==> src/rtl/conv_encoder_tbz.sv <==
`default_nettype none
// ============================================================================
// conv_encoder_tbz : rate-1/N convolutional encoder, tail-biting or zero-tail,
//                    N coded streams packed LSB-first into bytes.  Rev 1.0
// ============================================================================
module conv_encoder_tbz #(
  parameter int              K     = 7,
  parameter int              N     = 3,
  parameter logic [N*K-1:0]  GEN   = {7'o165, 7'o171, 7'o133},
  parameter int              LEN_W = 11
) (
  input  logic             clk,
  input  logic             reset,
  input  logic             start,
  input  logic [LEN_W-1:0] cfg_len,
  input  logic             cfg_zt,
  input  logic [K-2:0]     cfg_tail,
  input  logic [7:0]       in_data,
  input  logic             in_valid,
  output logic             in_ready,
  output logic [8*N-1:0]   out_data,
  output logic             out_valid,
  input  logic             out_ready,
  output logic             out_last,
  output logic             busy,
  output logic             done
);

  localparam int FW = $clog2(K);

  localparam logic [1:0] S_IDLE  = 2'd0;
  localparam logic [1:0] S_RUN   = 2'd1;
  localparam logic [1:0] S_FLUSH = 2'd2;
  localparam logic [1:0] S_DRAIN = 2'd3;

  logic [1:0]       state, state_nxt;
  logic [7:0]       hold_data;
  logic             hold_valid;
  logic [2:0]       bit_idx;
  logic [LEN_W-1:0] bytes_left;
  logic             zt;
  logic [FW-1:0]    flush_cnt;
  logic [K-2:0]     sr;            // sr[j] holds c_{j+1}
  logic [8*N-1:0]   pack, pack_nxt;
  logic [3:0]       pack_cnt, pack_cnt_nxt;

  logic can_accept, pack_full, pack_ok, consume, enc_en, cur_bit, move;
  logic launch, accept, last_run_bit, last_flush_bit, final_hs;
  logic [2:0] pos;

  assign can_accept     = !out_valid || out_ready;
  assign pack_full      = (pack_cnt == 4'd8);
  assign pack_ok        = !pack_full || can_accept;
  assign consume        = (state == S_RUN) && hold_valid && pack_ok;
  assign enc_en         = consume || ((state == S_FLUSH) && pack_ok);
  assign cur_bit        = (state == S_RUN) ? hold_data[bit_idx] : 1'b0;
  assign move           = can_accept && (pack_full || ((state == S_DRAIN) && (pack_cnt != 4'd0)));
  assign launch         = (state == S_IDLE) && start && (cfg_len != '0);
  assign accept         = in_valid && in_ready;
  assign last_run_bit   = consume && (bit_idx == 3'd7) && (bytes_left == '0);
  assign last_flush_bit = (state == S_FLUSH) && enc_en && (flush_cnt == FW'(K - 2));
  assign final_hs       = out_valid && out_ready && out_last;

  // A pack moving out this cycle frees bit 0 for the bit being encoded now
  assign pos          = move ? 3'd0 : pack_cnt[2:0];
  assign pack_cnt_nxt = (move ? 4'd0 : pack_cnt) + {3'd0, enc_en};

  for (genvar s = 0; s < N; s++) begin : g_stream
    logic [K-1:0] taps;
    logic         coded;
    logic [7:0]   byte_cur, byte_nxt;

    for (genvar i = 0; i < K; i++) begin : g_tap
      assign taps[i] = GEN[s*K + K-1-i];
    end

    assign coded    = ^({sr, cur_bit} & taps);
    assign byte_cur = move ? 8'd0 : pack[8*s +: 8];

    always_comb begin
      byte_nxt = byte_cur;
      if (enc_en) byte_nxt[pos] = coded;
    end

    assign pack_nxt[8*s +: 8] = byte_nxt;
  end

  always_ff @(posedge clk or negedge reset) begin
    if (!reset) state <= S_IDLE;
    else        state <= state_nxt;
  end

  always_comb begin
    state_nxt = state;
    case (state)
      S_IDLE:  if (launch)         state_nxt = S_RUN;
      S_RUN:   if (last_run_bit)   state_nxt = zt ? S_FLUSH : S_DRAIN;
      S_FLUSH: if (last_flush_bit) state_nxt = S_DRAIN;
      S_DRAIN: if (final_hs)       state_nxt = S_IDLE;
      default:                     state_nxt = S_IDLE;
    endcase
  end

  always_comb begin
    busy     = (state != S_IDLE);
    in_ready = (state == S_RUN) && (!hold_valid || (consume && (bit_idx == 3'd7)))
               && (bytes_left != '0);
  end

  always_ff @(posedge clk or negedge reset) begin
    if (!reset) begin
      hold_data  <= '0;
      hold_valid <= 1'b0;
      bit_idx    <= '0;
      bytes_left <= '0;
      zt         <= 1'b0;
      flush_cnt  <= '0;
      sr         <= '0;
      pack       <= '0;
      pack_cnt   <= '0;
      out_data   <= '0;
      out_valid  <= 1'b0;
      out_last   <= 1'b0;
      done       <= 1'b0;
    end else begin
      done     <= final_hs;
      pack     <= pack_nxt;
      pack_cnt <= pack_cnt_nxt;

      if (launch) begin
        bytes_left <= cfg_len;
        zt         <= cfg_zt;
        sr         <= cfg_zt ? '0 : cfg_tail;
        flush_cnt  <= '0;
        hold_valid <= 1'b0;
        bit_idx    <= '0;
      end else begin
        if (enc_en) sr <= {sr[K-3:0], cur_bit};
        if ((state == S_FLUSH) && enc_en) flush_cnt <= flush_cnt + FW'(1);

        if (accept) begin
          hold_data  <= in_data;
          hold_valid <= 1'b1;
          bit_idx    <= '0;
          bytes_left <= bytes_left - LEN_W'(1);
        end else if (consume) begin
          bit_idx <= bit_idx + 3'd1;
          if (bit_idx == 3'd7) hold_valid <= 1'b0;
        end
      end

      if (move) begin
        out_data  <= pack;
        out_valid <= 1'b1;
        out_last  <= (state == S_DRAIN);
      end else if (out_valid && out_ready) begin
        out_valid <= 1'b0;
        out_last  <= 1'b0;
      end
    end
  end

endmodule
`default_nettype wire
==> config.mk <==
export PLATFORM = ihp-sg13g2
export DESIGN_NAME = conv_encoder_tbz
export DESIGN_NICKNAME = d
export VERILOG_FILES = /design/src/rtl/conv_encoder_tbz.sv
export SDC_FILE = /design/constraint.sdc
export NUM_CORES = 1
export LEC_CHECK = 0
export BUFFER_PORTS_ARGS = -buffer_cell sg13g2_buf_2
export CAP_MARGIN = 20
export CELL_PAD_IN_SITES_DETAIL_PLACEMENT = 1
export CELL_PAD_IN_SITES_GLOBAL_PLACEMENT = 1
export CORE_MARGIN = 20
export CORE_UTILIZATION = 25
export CTS_CLUSTER_DIAMETER = 60
export CTS_CLUSTER_SIZE = 5
export DETAILED_ROUTE_END_ITERATION = 10
export PLACE_DENSITY_LB_ADDON = 0.1
export RECOVER_POWER = 25
export SLEW_MARGIN = 5
export SYNTH_ARGS = -nofsm -noshare
export SYNTH_HDL_FRONTEND = slang
export SYNTH_SLANG_ARGS = --single-unit
==> constraint.sdc <==
create_clock -name clk -period 1.1 [get_ports clk]
set_input_delay 0.22 -clock clk [delete_from_list [all_inputs] [get_ports clk]]
set_output_delay 0.22 -clock clk [all_outputs]
set_load 0.02 [all_outputs]
==> results.md, run 1 <==
- Fin. max-slew vios: 0
- Tap cell count: 0
- Root buffer cell: buf_8
- Setup violations, final: 85
- Initial Utilization: 25.8%
- FF/Latch Area: 0.00443 mm^2
- Final Hold Vio Count: 0
- Max-fanout violation count: 1
- Cell mode on critical path: buf_2
- Number of global-route vias before repair: 3797
- Syn Area/Cell: 19.3 um^2
- Post-Syn Area: 0.00767 mm^2
- Total CTS buffers: 17
- Status: finished, violations left
- Rows: 45
- Buffers on Ports: 59
- Chip height: 215 um
- Post-synth cell types: 35
- Crit Path Category: reg -> out
- Clock Skew: 17.8 ps
- Maximum VDD drop: 12.9 mV
- Hold WC Path Type: in -> reg
- Via density: 5.41
- Area growth syn-to-layout: 43.2%
- Seq/Total Area, Yosys: 57.5%
- CP required: 880 ps
- RSZ-0062 raised after global routing: true
- Iteration-0 DRC Markers: 108
- Max-cap viol count: 0
- YS warnings: 1
- Number of synthesized register bits: 90
- Critical path startpoint category: register
- Metal3 WL: 7.00 mm
- H-tree Lvls: 4
- Cell count of the worst reg-to-reg path: 10
- Pwr per Cell Area: 1490 mW/mm^2
- TritonCTS clock tree: built
- Worst hold start: in_data[0]
- Metal2 Wirelength: 8.76 mm
- Critical path fanouts, max: 2
- Via Count: 3346
- Die area: 0.0463 mm^2
- Final nets: 636
- Hold path endpoint: hold_data[0]
- Reg-to-Reg Start: bytes_left[0]
- Final WS setup: -283 ps
- Layout cell share with drive strength beyond 1: 31.9%
- Final Total Pwr: 0.0163 W
- P_leak: 1210 nW
- Final TNS setup: -9860 ps
- Final Cycle Share: 126%
- Crit path max-delay cell type: or4_1
- Total GRT Usage: 4.76%
- Gpl congestion: 0.506
- Post-synthesis cell count: 397
- Wire length of the first global-routing pass: 24.5 mm
- R2r endpoint: bytes_left[2]
- CP Capture Type: output pin
- Min Hold Slack: 101 ps
- Ports: 60
- Antenna Violating Nets Remaining: 0
- Worst slew pin tran: 229 ps
- R2r setup slk: -200 ps
- Routed len/inst: 25.5 um
- Crit-path max cell delay: 240 ps
- Tmin final: 1380 ps
- Post-Route Utilization: 37.0%
- Clock sink total: 90
- Die Wd: 215 um
- FILL cells: 2052
- Main synth FF type: dfrbpq_1
- Hold Crit Depth: 2
- Metal4 routed WL: 19 um
- Final HPWL DP: 12.2 mm
- Worst-path clk slew: 30 ps
- Largest net degree at the start of global routing: 17
- Final wirelength: 15.8 mm
- Total gr overflow: 0
- Top achievable clock speed: 723 MHz
- CORE AREA: 0.0297 mm^2
- DRT Pass-1 Iters: 4
- CP Cell Sequence: or4_1 > nor4_2 > buf_2 > a221oi_1 > buf_2
- CTS max path bufs: 2
- Diodes inserted: 0
- Failing checks: fanout limit, setup timing
- Initial antenna violation count: 0
- Residual DRC: 0
- Post-Syn Nets: 428
- Skew-Pair Late Insertion Delay: 310 ps
- Slew headroom: 90.9%
- Worst Path Arrival: 1160 ps
- Footprint of the multi-input gates: 0.00313 mm^2
logic make-up after synthesis:
| kind of cell | share of synthesized area, % |
|---|---|
| AND/OR/NAND/NOR | 16.9 |
| AO/OA/AOI/OAI | 8.07 |
| multiplexers | 8.76 |
| flip-flops | 57.5 |
| buffers and inverters | 4.05 |
| XOR/XNOR | 4.73 |
routing by layer:
| layer | track usage (%) | share of wire, % | vias to the layer above |
|---|---|---|---|
| Metal5 | 0 | 0 | - |
| Metal4 | 0 | 0.12 | 0 |
| Metal3 | 7.97 | 44 | 6 |
| Metal2 | 11.4 | 56 | 1480 |
| Metal1 | - | - | 1860 |
cells in the final DEF (no fill, tap or decap), types with 6 or more instances in the layout:
cell type	instances
buf_2	77
xor2_1	7
a21oi_1	18
o21ai_1	32
buf_1	99
nand2b_1	9
mux2_1	37
nand2_1	28
inv_1	22
dfrbpq_2	9
and2_1	10
dfrbpq_1	81
nor2_1	17
nand2_2	22
nand3_1	8
buf_16	25
xnor2_1	18
buf_8	31
nor2_2	9
a22oi_1	6
registers in the layout (all words and copies together), names as in the netlist, 2 cells and up:
register,cells
out_data,24
pack,24
bytes_left,11
hold_data,8
sr,6
pack_cnt,4
bit_idx,3
flush_cnt,3
state,2
synth_stat cells, types with 2 or more instances:
cell type / count / share of area (%)
and3_1: 3 / 0.50
a21oi_1: 23 / 2.7
buf_8: 2 / 0.62
mux2_1: 37 / 8.8
a221oi_1: 2 / 0.38
xor2_1: 7 / 1.3
dfrbpq_1: 90 / 58
nand2_1: 50 / 4.7
nor3_1: 7 / 0.83
buf_2: 5 / 0.59
nor4_1: 3 / 0.43
nor4_2: 2 / 0.57
buf_1: 9 / 0.85
or4_1: 2 / 0.38
inv_1: 17 / 1.2
and2_1: 10 / 1.2
nand3b_1: 5 / 0.83
a21o_1: 2 / 0.33
nand3_1: 8 / 0.95
or2_1: 4 / 0.47
o21ai_1: 32 / 3.8
a22oi_1: 6 / 0.85
nor2_1: 25 / 2.4
nand2b_1: 10 / 1.2
xnor2_1: 18 / 3.4
nor2b_1: 6 / 0.71
and4_1: 4 / 0.76
timing repair:
item,CTS,global route
pin swaps,32,24
hold buffers,0,0
resized for setup,84,29
setup buffers,27,14
setup endpoints to repair,88,90
hold endpoints to repair,0,0
metrics by stage:
step	std cells	worst slack (ps)	area [um^2]
after floorplan	397	-98.3	7720
after global placement	552	-201	9180
after detailed placement	552	-258	9180
after CTS	608	-357	10800
after global routing	618	-396	11000
final	618	-283	11000
cell type report:
cell class	count	share of cell area, %
multi-input combinational	272	28.5
clock inverter	6	0.297
timing repair buffer	207	22.6
sequential	90	40.3
clock buffer	26	7.42
inverter	17	0.859
critical path: cells and delay by family, from the launching register on:
family          cells  cell delay (ps)
simple gates        2              360
buf+inv             2              250
flops               1              180
compound gates      1               90
worst max-delay path by stage:
| stage | start | end | slack [ps] | cells past startpoint |
|---|---|---|---|---|
| 2_1_floorplan | bytes_left[1] | bytes_left[4] | -100 | 7 |
| 3_3_place_gp | out_ready | bytes_left[4] | -200 | 8 |
| 3_5_place_dp | bit_idx[1] | bytes_left[6] | -260 | 7 |
| 4_1_cts | bytes_left[0] | in_ready | -360 | 5 |
| 5_1_grt | out_valid | in_ready | -400 | 5 |
| 6_report | bytes_left[0] | in_ready | -280 | 5 |
power breakdown:
group	internal (W)	switching, W	total (W)
Combinational	0.00339	0.00286	0.00625
Sequential	0.00629	0.000432	0.00673
Clock	0.00228	0.00105	0.00334
No activity file was read; power rests on OpenSTA's default activity.
==> inputs of run 2 (changes only) <==
--- a/config.mk
+++ b/config.mk
@@ -10,13 +10,13 @@
 export CELL_PAD_IN_SITES_DETAIL_PLACEMENT = 1
 export CELL_PAD_IN_SITES_GLOBAL_PLACEMENT = 1
 export CORE_MARGIN = 20
-export CORE_UTILIZATION = 25
+export CORE_UTILIZATION = 30
 export CTS_CLUSTER_DIAMETER = 60
 export CTS_CLUSTER_SIZE = 5
 export DETAILED_ROUTE_END_ITERATION = 10
 export PLACE_DENSITY_LB_ADDON = 0.1
 export RECOVER_POWER = 25
-export SLEW_MARGIN = 5
+export SLEW_MARGIN = 0
 export SYNTH_ARGS = -nofsm -noshare
 export SYNTH_HDL_FRONTEND = slang
 export SYNTH_SLANG_ARGS = --single-unit
==> run 2 against run 1 <==
  * The run still ends with fanout limit, setup timing unresolved
  * Fmax decreased by 1.1%
  * Non-clock buffer count decreased by 11
  * Utilization increased by 6.8 points
  * Combinational power decreased by 3%
  * Sequential share of layout area increased by 0.69 points
  * Critical path depth unchanged
  * Largest cell class unchanged
  * Largest power group unchanged
  * Highest routed layer unchanged
==> results.md, run 2 (synthesized netlist as in run 1, its figures left out) <==
- P_int: 0.0118 W (-1.5%)
- Worst Path Arrival: 1180 ps (+20 ps)
- Final Hold Vio Count: 0 (unchanged)
- Fin. max-slew vios: 0 (unchanged)
- Final Total Pwr: 0.0161 W (-1.2%)
- Post-Place Cells: 547 (-0.91%)
- Metal4 routed WL: 106 um (+460%)
- Tap cell count: 0 (unchanged)
- Worst-path clk slew: 30 ps (about the same)
- Final nets: 625 (-1.7%)
- Buffers on Ports: 59 (unchanged)
- Total gr overflow: 0 (unchanged)
- Max-cap viol count: 0 (unchanged)
- Commonest cells after routing, fill and taps aside: buf_1 (91), dfrbpq_1 (81), buf_2 (80)
- Iteration-0 DRC Markers: 130 (+20%)
- Commonest non-fill, non-tap cell in the layout: buf_1
- Footprint of the multi-input gates: 0.00314 mm^2 (+0.23%)
- Via Count: 3358 (+0.36%)
- Cell count of the worst reg-to-reg path: 9 (-1)
- Residual DRC: 0 (unchanged)
- Final HPWL DP: 11.6 mm (-5.0%)
- Failing checks: fanout limit, setup timing
- Final WS setup: -298 ps (-15.1 ps)
- Clock Power Share: 20.5% (about the same)
- Clock sink total: 90 (unchanged)
- Ports: 60 (unchanged)
- Finished Layout Cells: 607 (-1.8%)
- CORE AREA: 0.0247 mm^2 (-17%)
- Critical path fanouts, max: 2 (unchanged)
- Top achievable clock speed: 715 MHz (-1.1%)
- Number of global-route vias before repair: 3726 (-1.9%)
- Maximum VDD drop: 24.7 mV (+92%)
- H-tree Lvls: 4 (unchanged)
- FF/Latch Area: 0.00443 mm^2 (unchanged)
- Skew-Pair Late Insertion Delay: 300 ps (about the same)
- Routed len/inst: 25.0 um (-2.0%)
- CP Capture Type: output pin
- RSZ-0062 raised after global routing: true
- Gpl congestion: 0.506 (unchanged)
- Antenna Violating Nets Remaining: 0 (unchanged)
- Initial Utilization: 31.0% (+5.2 points)
- Via density: 5.53 (+2.2%)
- TritonCTS clock tree: built
- Final Cycle Share: 127% (+1.4 points)
- Layout cell share with drive strength beyond 1: 32.8% (+0.91 points)
- Slew headroom: 91.4% (+0.51 points)
- Hold Crit Depth: 3 (+1)
- Area growth syn-to-layout: 40.8%
- DRT Pass-1 Iters: 4 (unchanged)
- CP required: 880 ps (about the same)
- Clock Skew: 4.99 ps (-12.8 ps)
- Critical path startpoint category: register
- Sw Share: 26.8% (+0.21 points)
- Wire length of the first global-routing pass: 24.0 mm (-2.2%)
- Combinational fraction of design power: 37.8% (-0.5 points)
- Metal3 WL: 6.28 mm (-10%)
- Pwr per Cell Area: 1490 mW/mm^2 (+0.48%)
- Rows: 41 (-8.9%)
- CTS max path bufs: 2 (unchanged)
- Total GRT Usage: 5.31% (+0.55 points)
- Largest net degree at the start of global routing: 17 (unchanged)
- Switching power total: 0.00432 W (-0.43%)
- Worst slew pin tran: 216 ps (-12.8 ps)
- FILL cells: 1639 (-20%)
- Setup violations, final: 85 (unchanged)
- Highest Signal Layer: Metal4
- Die Wd: 200 um (-7.1%)
- Initial antenna violation count: 0 (unchanged)
- Metal2 Wirelength: 8.81 mm (+0.54%)
- Largest registers: out_data (24), pack (24), bytes_left (11)
- Final wirelength: 15.2 mm (-3.7%)
- Root buffer cell: buf_8
- Crit Path Category: reg -> out
- Chip height: 200 um (-7.1%)
- Hold WC Path Type: in -> reg
- Die area: 0.0399 mm^2 (-14%)
- Diodes inserted: 0 (unchanged)
- Seq pwr share: 41.7% (+0.5 points)
- Max-fanout violation count: 1 (unchanged)
- P_leak: 908 nW (-25%)
- Tmin final: 1400 ps (+15.1 ps)
- Status: finished, violations left
- Min Hold Slack: 113 ps (+12.3 ps)
- Total CTS buffers: 17 (unchanged)
run 2: changes by cell type in the layout (fill, tap and decap cells not counted), moves of 3 or more:
| cell | before | now |
|---|---|---|
| buf_2 | 77 | 80 |
| buf_8 | 31 | 26 |
| buf_1 | 99 | 91 |
| nand2_1 | 28 | 21 |
| nand2_2 | 22 | 29 |
run 2: per-layer routing:
| metal | vias to the layer above | track usage, % |
|---|---|---|
| Metal5 | - | 0 |
| Metal1 | 1845 | - |
| Metal3 | 19 | 8.26 |
| Metal4 | 0 | 0 |
| Metal2 | 1494 | 13.6 |
run 2: worst max-delay path, cell delays in order, from the launching register on:
cell and delay (ps):
dfrbpq_2 180, or4_1 230, nor4_2 120, buf_2 120, a221oi_1 100, buf_2 130
run 2: power by group through the flow:
stage	clock [W]	sequential, W	combinational (W)
2_1_floorplan	0	0.00694	0.00252
3_3_place_gp	0	0.00676	0.00505
3_5_place_dp	0	0.00678	0.00514
4_1_cts	0.00338	0.00673	0.00579
5_1_grt	0.00352	0.00684	0.00666
6_report	0.00331	0.00672	0.00609
run 2: final timing paths:
kind,startpoint,end,slack (ps)
setup reg to reg,bytes_left[1],bytes_left[2],-230
hold / removal,cfg_len[5],bytes_left[5],110
max in group asynchronous,reset,pack[18],330
hold reg to reg,out_data[13],out_data[13],290
min in group asynchronous,reset,bytes_left[3],270
setup / recovery,bytes_left[1],in_ready,-300
run 2: cell type report:
cell class	count	share of cell area (%)
timing repair buffer	196	21.2
sequential	90	41.0
clock inverter	6	0.302
inverter	17	0.891
multi-input combinational	272	29.1
clock buffer	26	7.54
run 2: timing repair:
action,4_1_cts,5_1_grt
setup buffers,20,19
resized for setup,71,49
hold buffers,0,0
endpoints found under the setup margin,83,88
pin swaps,23,26
run 2: stage by stage:
stage | setup slack (ps) | cell area [um^2] | TNS (ps) | utilization [%]
global placement | -198 | 9120 | -7860 | 36.9
finish | -298 | 10800 | -8440 | 43.7
global route | -375 | 10800 | -14480 | 43.7
detailed placement | -340 | 9130 | -11000 | 37.0
CTS | -321 | 10500 | -8980 | 42.5
floorplan | -98.3 | 7720 | -3120 | -
==> inputs of run 3 (changes only) <==
--- a/config.mk
+++ b/config.mk
@@ -16,6 +16,7 @@
 export DETAILED_ROUTE_END_ITERATION = 10
 export PLACE_DENSITY_LB_ADDON = 0.1
 export RECOVER_POWER = 25
+export SKIP_CTS_REPAIR_TIMING = 1
 export SLEW_MARGIN = 0
 export SYNTH_ARGS = -nofsm -noshare
 export SYNTH_HDL_FRONTEND = slang
==> run 3 against run 2 <==
  * The run still ends with fanout limit, setup timing unresolved
  * Combinational power about the same
  * Clock power is essentially flat
  * Utilization decreased by 0.066 points
  * Non-clock buffer count decreased by 4
  * Worst hold slack lost 2.7 ps
  * Largest cell class unchanged
  * Highest routed layer unchanged
==> results.md, run 3 (synthesized netlist as in run 1, its figures left out) <==
- Hold WC Path Type: in -> reg
- Cell count of the worst reg-to-reg path: 9 (unchanged)
- Max-fanout violation count: 1 (unchanged)
- Number of global-route vias before repair: 3659 (-1.8%)
- CTS max path bufs: 2 (unchanged)
- Clock Skew: 5.27 ps (+0.278 ps)
- Die Wd: 200 um (unchanged)
- Top achievable clock speed: 692 MHz (-3.2%)
- Wire length of the first global-routing pass: 23.3 mm (-2.9%)
- Area growth syn-to-layout: 40.6%
- Chip height: 200 um (unchanged)
- Status: finished, violations left
- Maximum VDD drop: 17.4 mV (-30%)
- Buffers on Ports: 59 (unchanged)
- R2r setup slk: -270 ps (-40 ps)
- Tmin final: 1440 ps (+46.4 ps)
- Root buffer cell: buf_8
- CP Capture Type: output pin
- Worst hold start: cfg_len[5]
- Worst-path clk slew: 30 ps (about the same)
- Final HPWL DP: 11.6 mm (unchanged)
- Slew headroom: 91.2% (-0.23 points)
- Initial antenna violation count: 0 (unchanged)
- Commonest cells after routing, fill and taps aside: buf_1 (94), dfrbpq_1 (81), buf_2 (71)
- Tap cell count: 0 (unchanged)
- Post-Place Cells: 547 (unchanged)
- Failing checks: fanout limit, setup timing
- Skew-Pair Late Insertion Delay: 300 ps (about the same)
- Metal2 Wirelength: 8.82 mm (+0.14%)
- Final WS setup: -344 ps (-46.4 ps)
- Diodes inserted: 0 (unchanged)
- Antenna Violating Nets Remaining: 0 (unchanged)
- Via Count: 3315 (-1.3%)
- Initial Utilization: 31.0% (unchanged)
- Total gr overflow: 0 (unchanged)
- TritonCTS clock tree: built
- CP bufs+invs: 2 (unchanged)
- Largest net degree at the start of global routing: 17 (unchanged)
- Crit path to: in_ready
- Fin. max-slew vios: 0 (unchanged)
- Final TNS setup: -9860 ps (-1420 ps)
- Final Hold Vio Count: 0 (unchanged)
- Routed len/inst: 25.0 um (about the same)
- Final nets: 621 (-0.64%)
- Largest registers: out_data (24), pack (24), bytes_left (11)
- FF/Latch Area: 0.00443 mm^2 (unchanged)
- Worst Path Arrival: 1220 ps (+40 ps)
- H-tree Lvls: 4 (unchanged)
- CP required: 880 ps (about the same)
- Residual DRC: 0 (unchanged)
- Crit Path Category: reg -> out
- Crit path launch: bytes_left[1]
- Highest Signal Layer: Metal4
- CORE AREA: 0.0247 mm^2 (unchanged)
- Final Cycle Share: 131% (+4.2 points)
- Die area: 0.0399 mm^2 (unchanged)
- Gpl congestion: 0.506 (unchanged)
- RSZ-0062 raised after global routing: true
- Rows: 41 (unchanged)
- Commonest non-fill, non-tap cell in the layout: buf_1
- Critical path fanouts, max: 3 (+1)
- Critical path startpoint category: register
- Metal3 WL: 6.23 mm (-0.83%)
- Crit path max-delay cell type: or4_1
- Finished Layout Cells: 603 (-0.66%)
- Reg-to-Reg Start: bytes_left[1]
- R2r endpoint: bytes_left[2]
- Max-cap viol count: 0 (unchanged)
- CP Cell Sequence: or4_1 > nor4_2 > buf_2 > a221oi_1 > buf_2
- Setup violations, final: 74 (-13%)
- Via density: 5.50 (-0.63%)
- Crit-path max cell delay: 240 ps (about the same)
- Footprint of the multi-input gates: 0.00316 mm^2 (+0.46%)
- Cell mode on critical path: buf_2
- Clock sink total: 90 (unchanged)
- FILL cells: 1635 (-0.24%)
- P_leak: 910 nW (+0.22%)
- CP delay by family, top: simple AND/OR/NAND/NOR gates
- Iteration-0 DRC Markers: 137 (+5.4%)
- Crit path depth: 5 (unchanged)
- Final wirelength: 15.1 mm (-0.59%)
- Pwr per Cell Area: 1490 mW/mm^2 (about the same)
- DRT Pass-1 Iters: 4 (unchanged)
- Total CTS buffers: 17 (unchanged)
- Worst slew pin tran: 222 ps (+5.77 ps)
- Layout cell share with drive strength beyond 1: 32.3% (-0.45 points)
- Total GRT Usage: 5.15% (-0.16 points)
- Metal4 routed WL: 57 um (-46%)
- Ports: 60 (unchanged)
[run 3: cell types whose count changed in the layout (fill, tap and decap cells not counted), moves of 2 or more]
cell	change
buf_4	+2
a21oi_1	-4
nor2_2	+2
nor2_1	-2
nand2_1	+3
nand2_2	-3
buf_2	-9
a21oi_2	+4
buf_1	+3
[run 3: final cells by class]
cell class              count  share of cell area, %
flip-flops and latches     90                   41.0
repair buffers            192                   20.9
inverters                  17                  0.892
clock inverters             6                  0.303
clock buffers              26                   7.56
multi-input cells         272                   29.3
[run 3: metrics by stage]
stage | total power (W) | util [%] | hold WS [ps] | area, um^2 | setup slack, ps
2_1_floorplan | 0.00947 | - | 262 | 7720 | -98.3
3_3_place_gp | 0.0118 | 36.9 | 281 | 9120 | -198
3_5_place_dp | 0.0119 | 37.0 | 286 | 9130 | -340
4_1_cts | 0.0153 | 40.4 | 90.9 | 9980 | -399
5_1_grt | 0.0170 | 43.7 | 92.8 | 10800 | -420
6_report | 0.0161 | 43.7 | 110 | 10800 | -344
[run 3: power by group]
part	internal [W]	switching (W)
Sequential	0.00629	0.000422
Combinational	0.00320	0.00285
Clock	0.00228	0.00102
[run 3: worst register-to-register path, stage by stage, from the launching register on]
cell	delay, ps
dfrbpq_2	180
or4_1	240
nor4_2	180
buf_1	110
a221oi_1	110
buf_4	140
buf_1	80
nand2_2	40
xor2_1	110
a21oi_1	70
[run 3: worst min-delay path by stage]
stage | to | slack [ps] | cells past startpoint
after floorplan | zt | 260 | 2
final | bytes_left[5] | 110 | 3
after global placement | out_data[21] | 280 | 2
after global routing | hold_data[7] | 90 | 2
after detailed placement | out_data[5] | 290 | 2
after CTS | bytes_left[5] | 90 | 3
[run 3: layer usage]
layer	vias to the layer above	GRT usage, %
Metal3	11	8.22
Metal5	-	0
Metal1	1840	-
Metal4	0	0
Metal2	1464	12.9
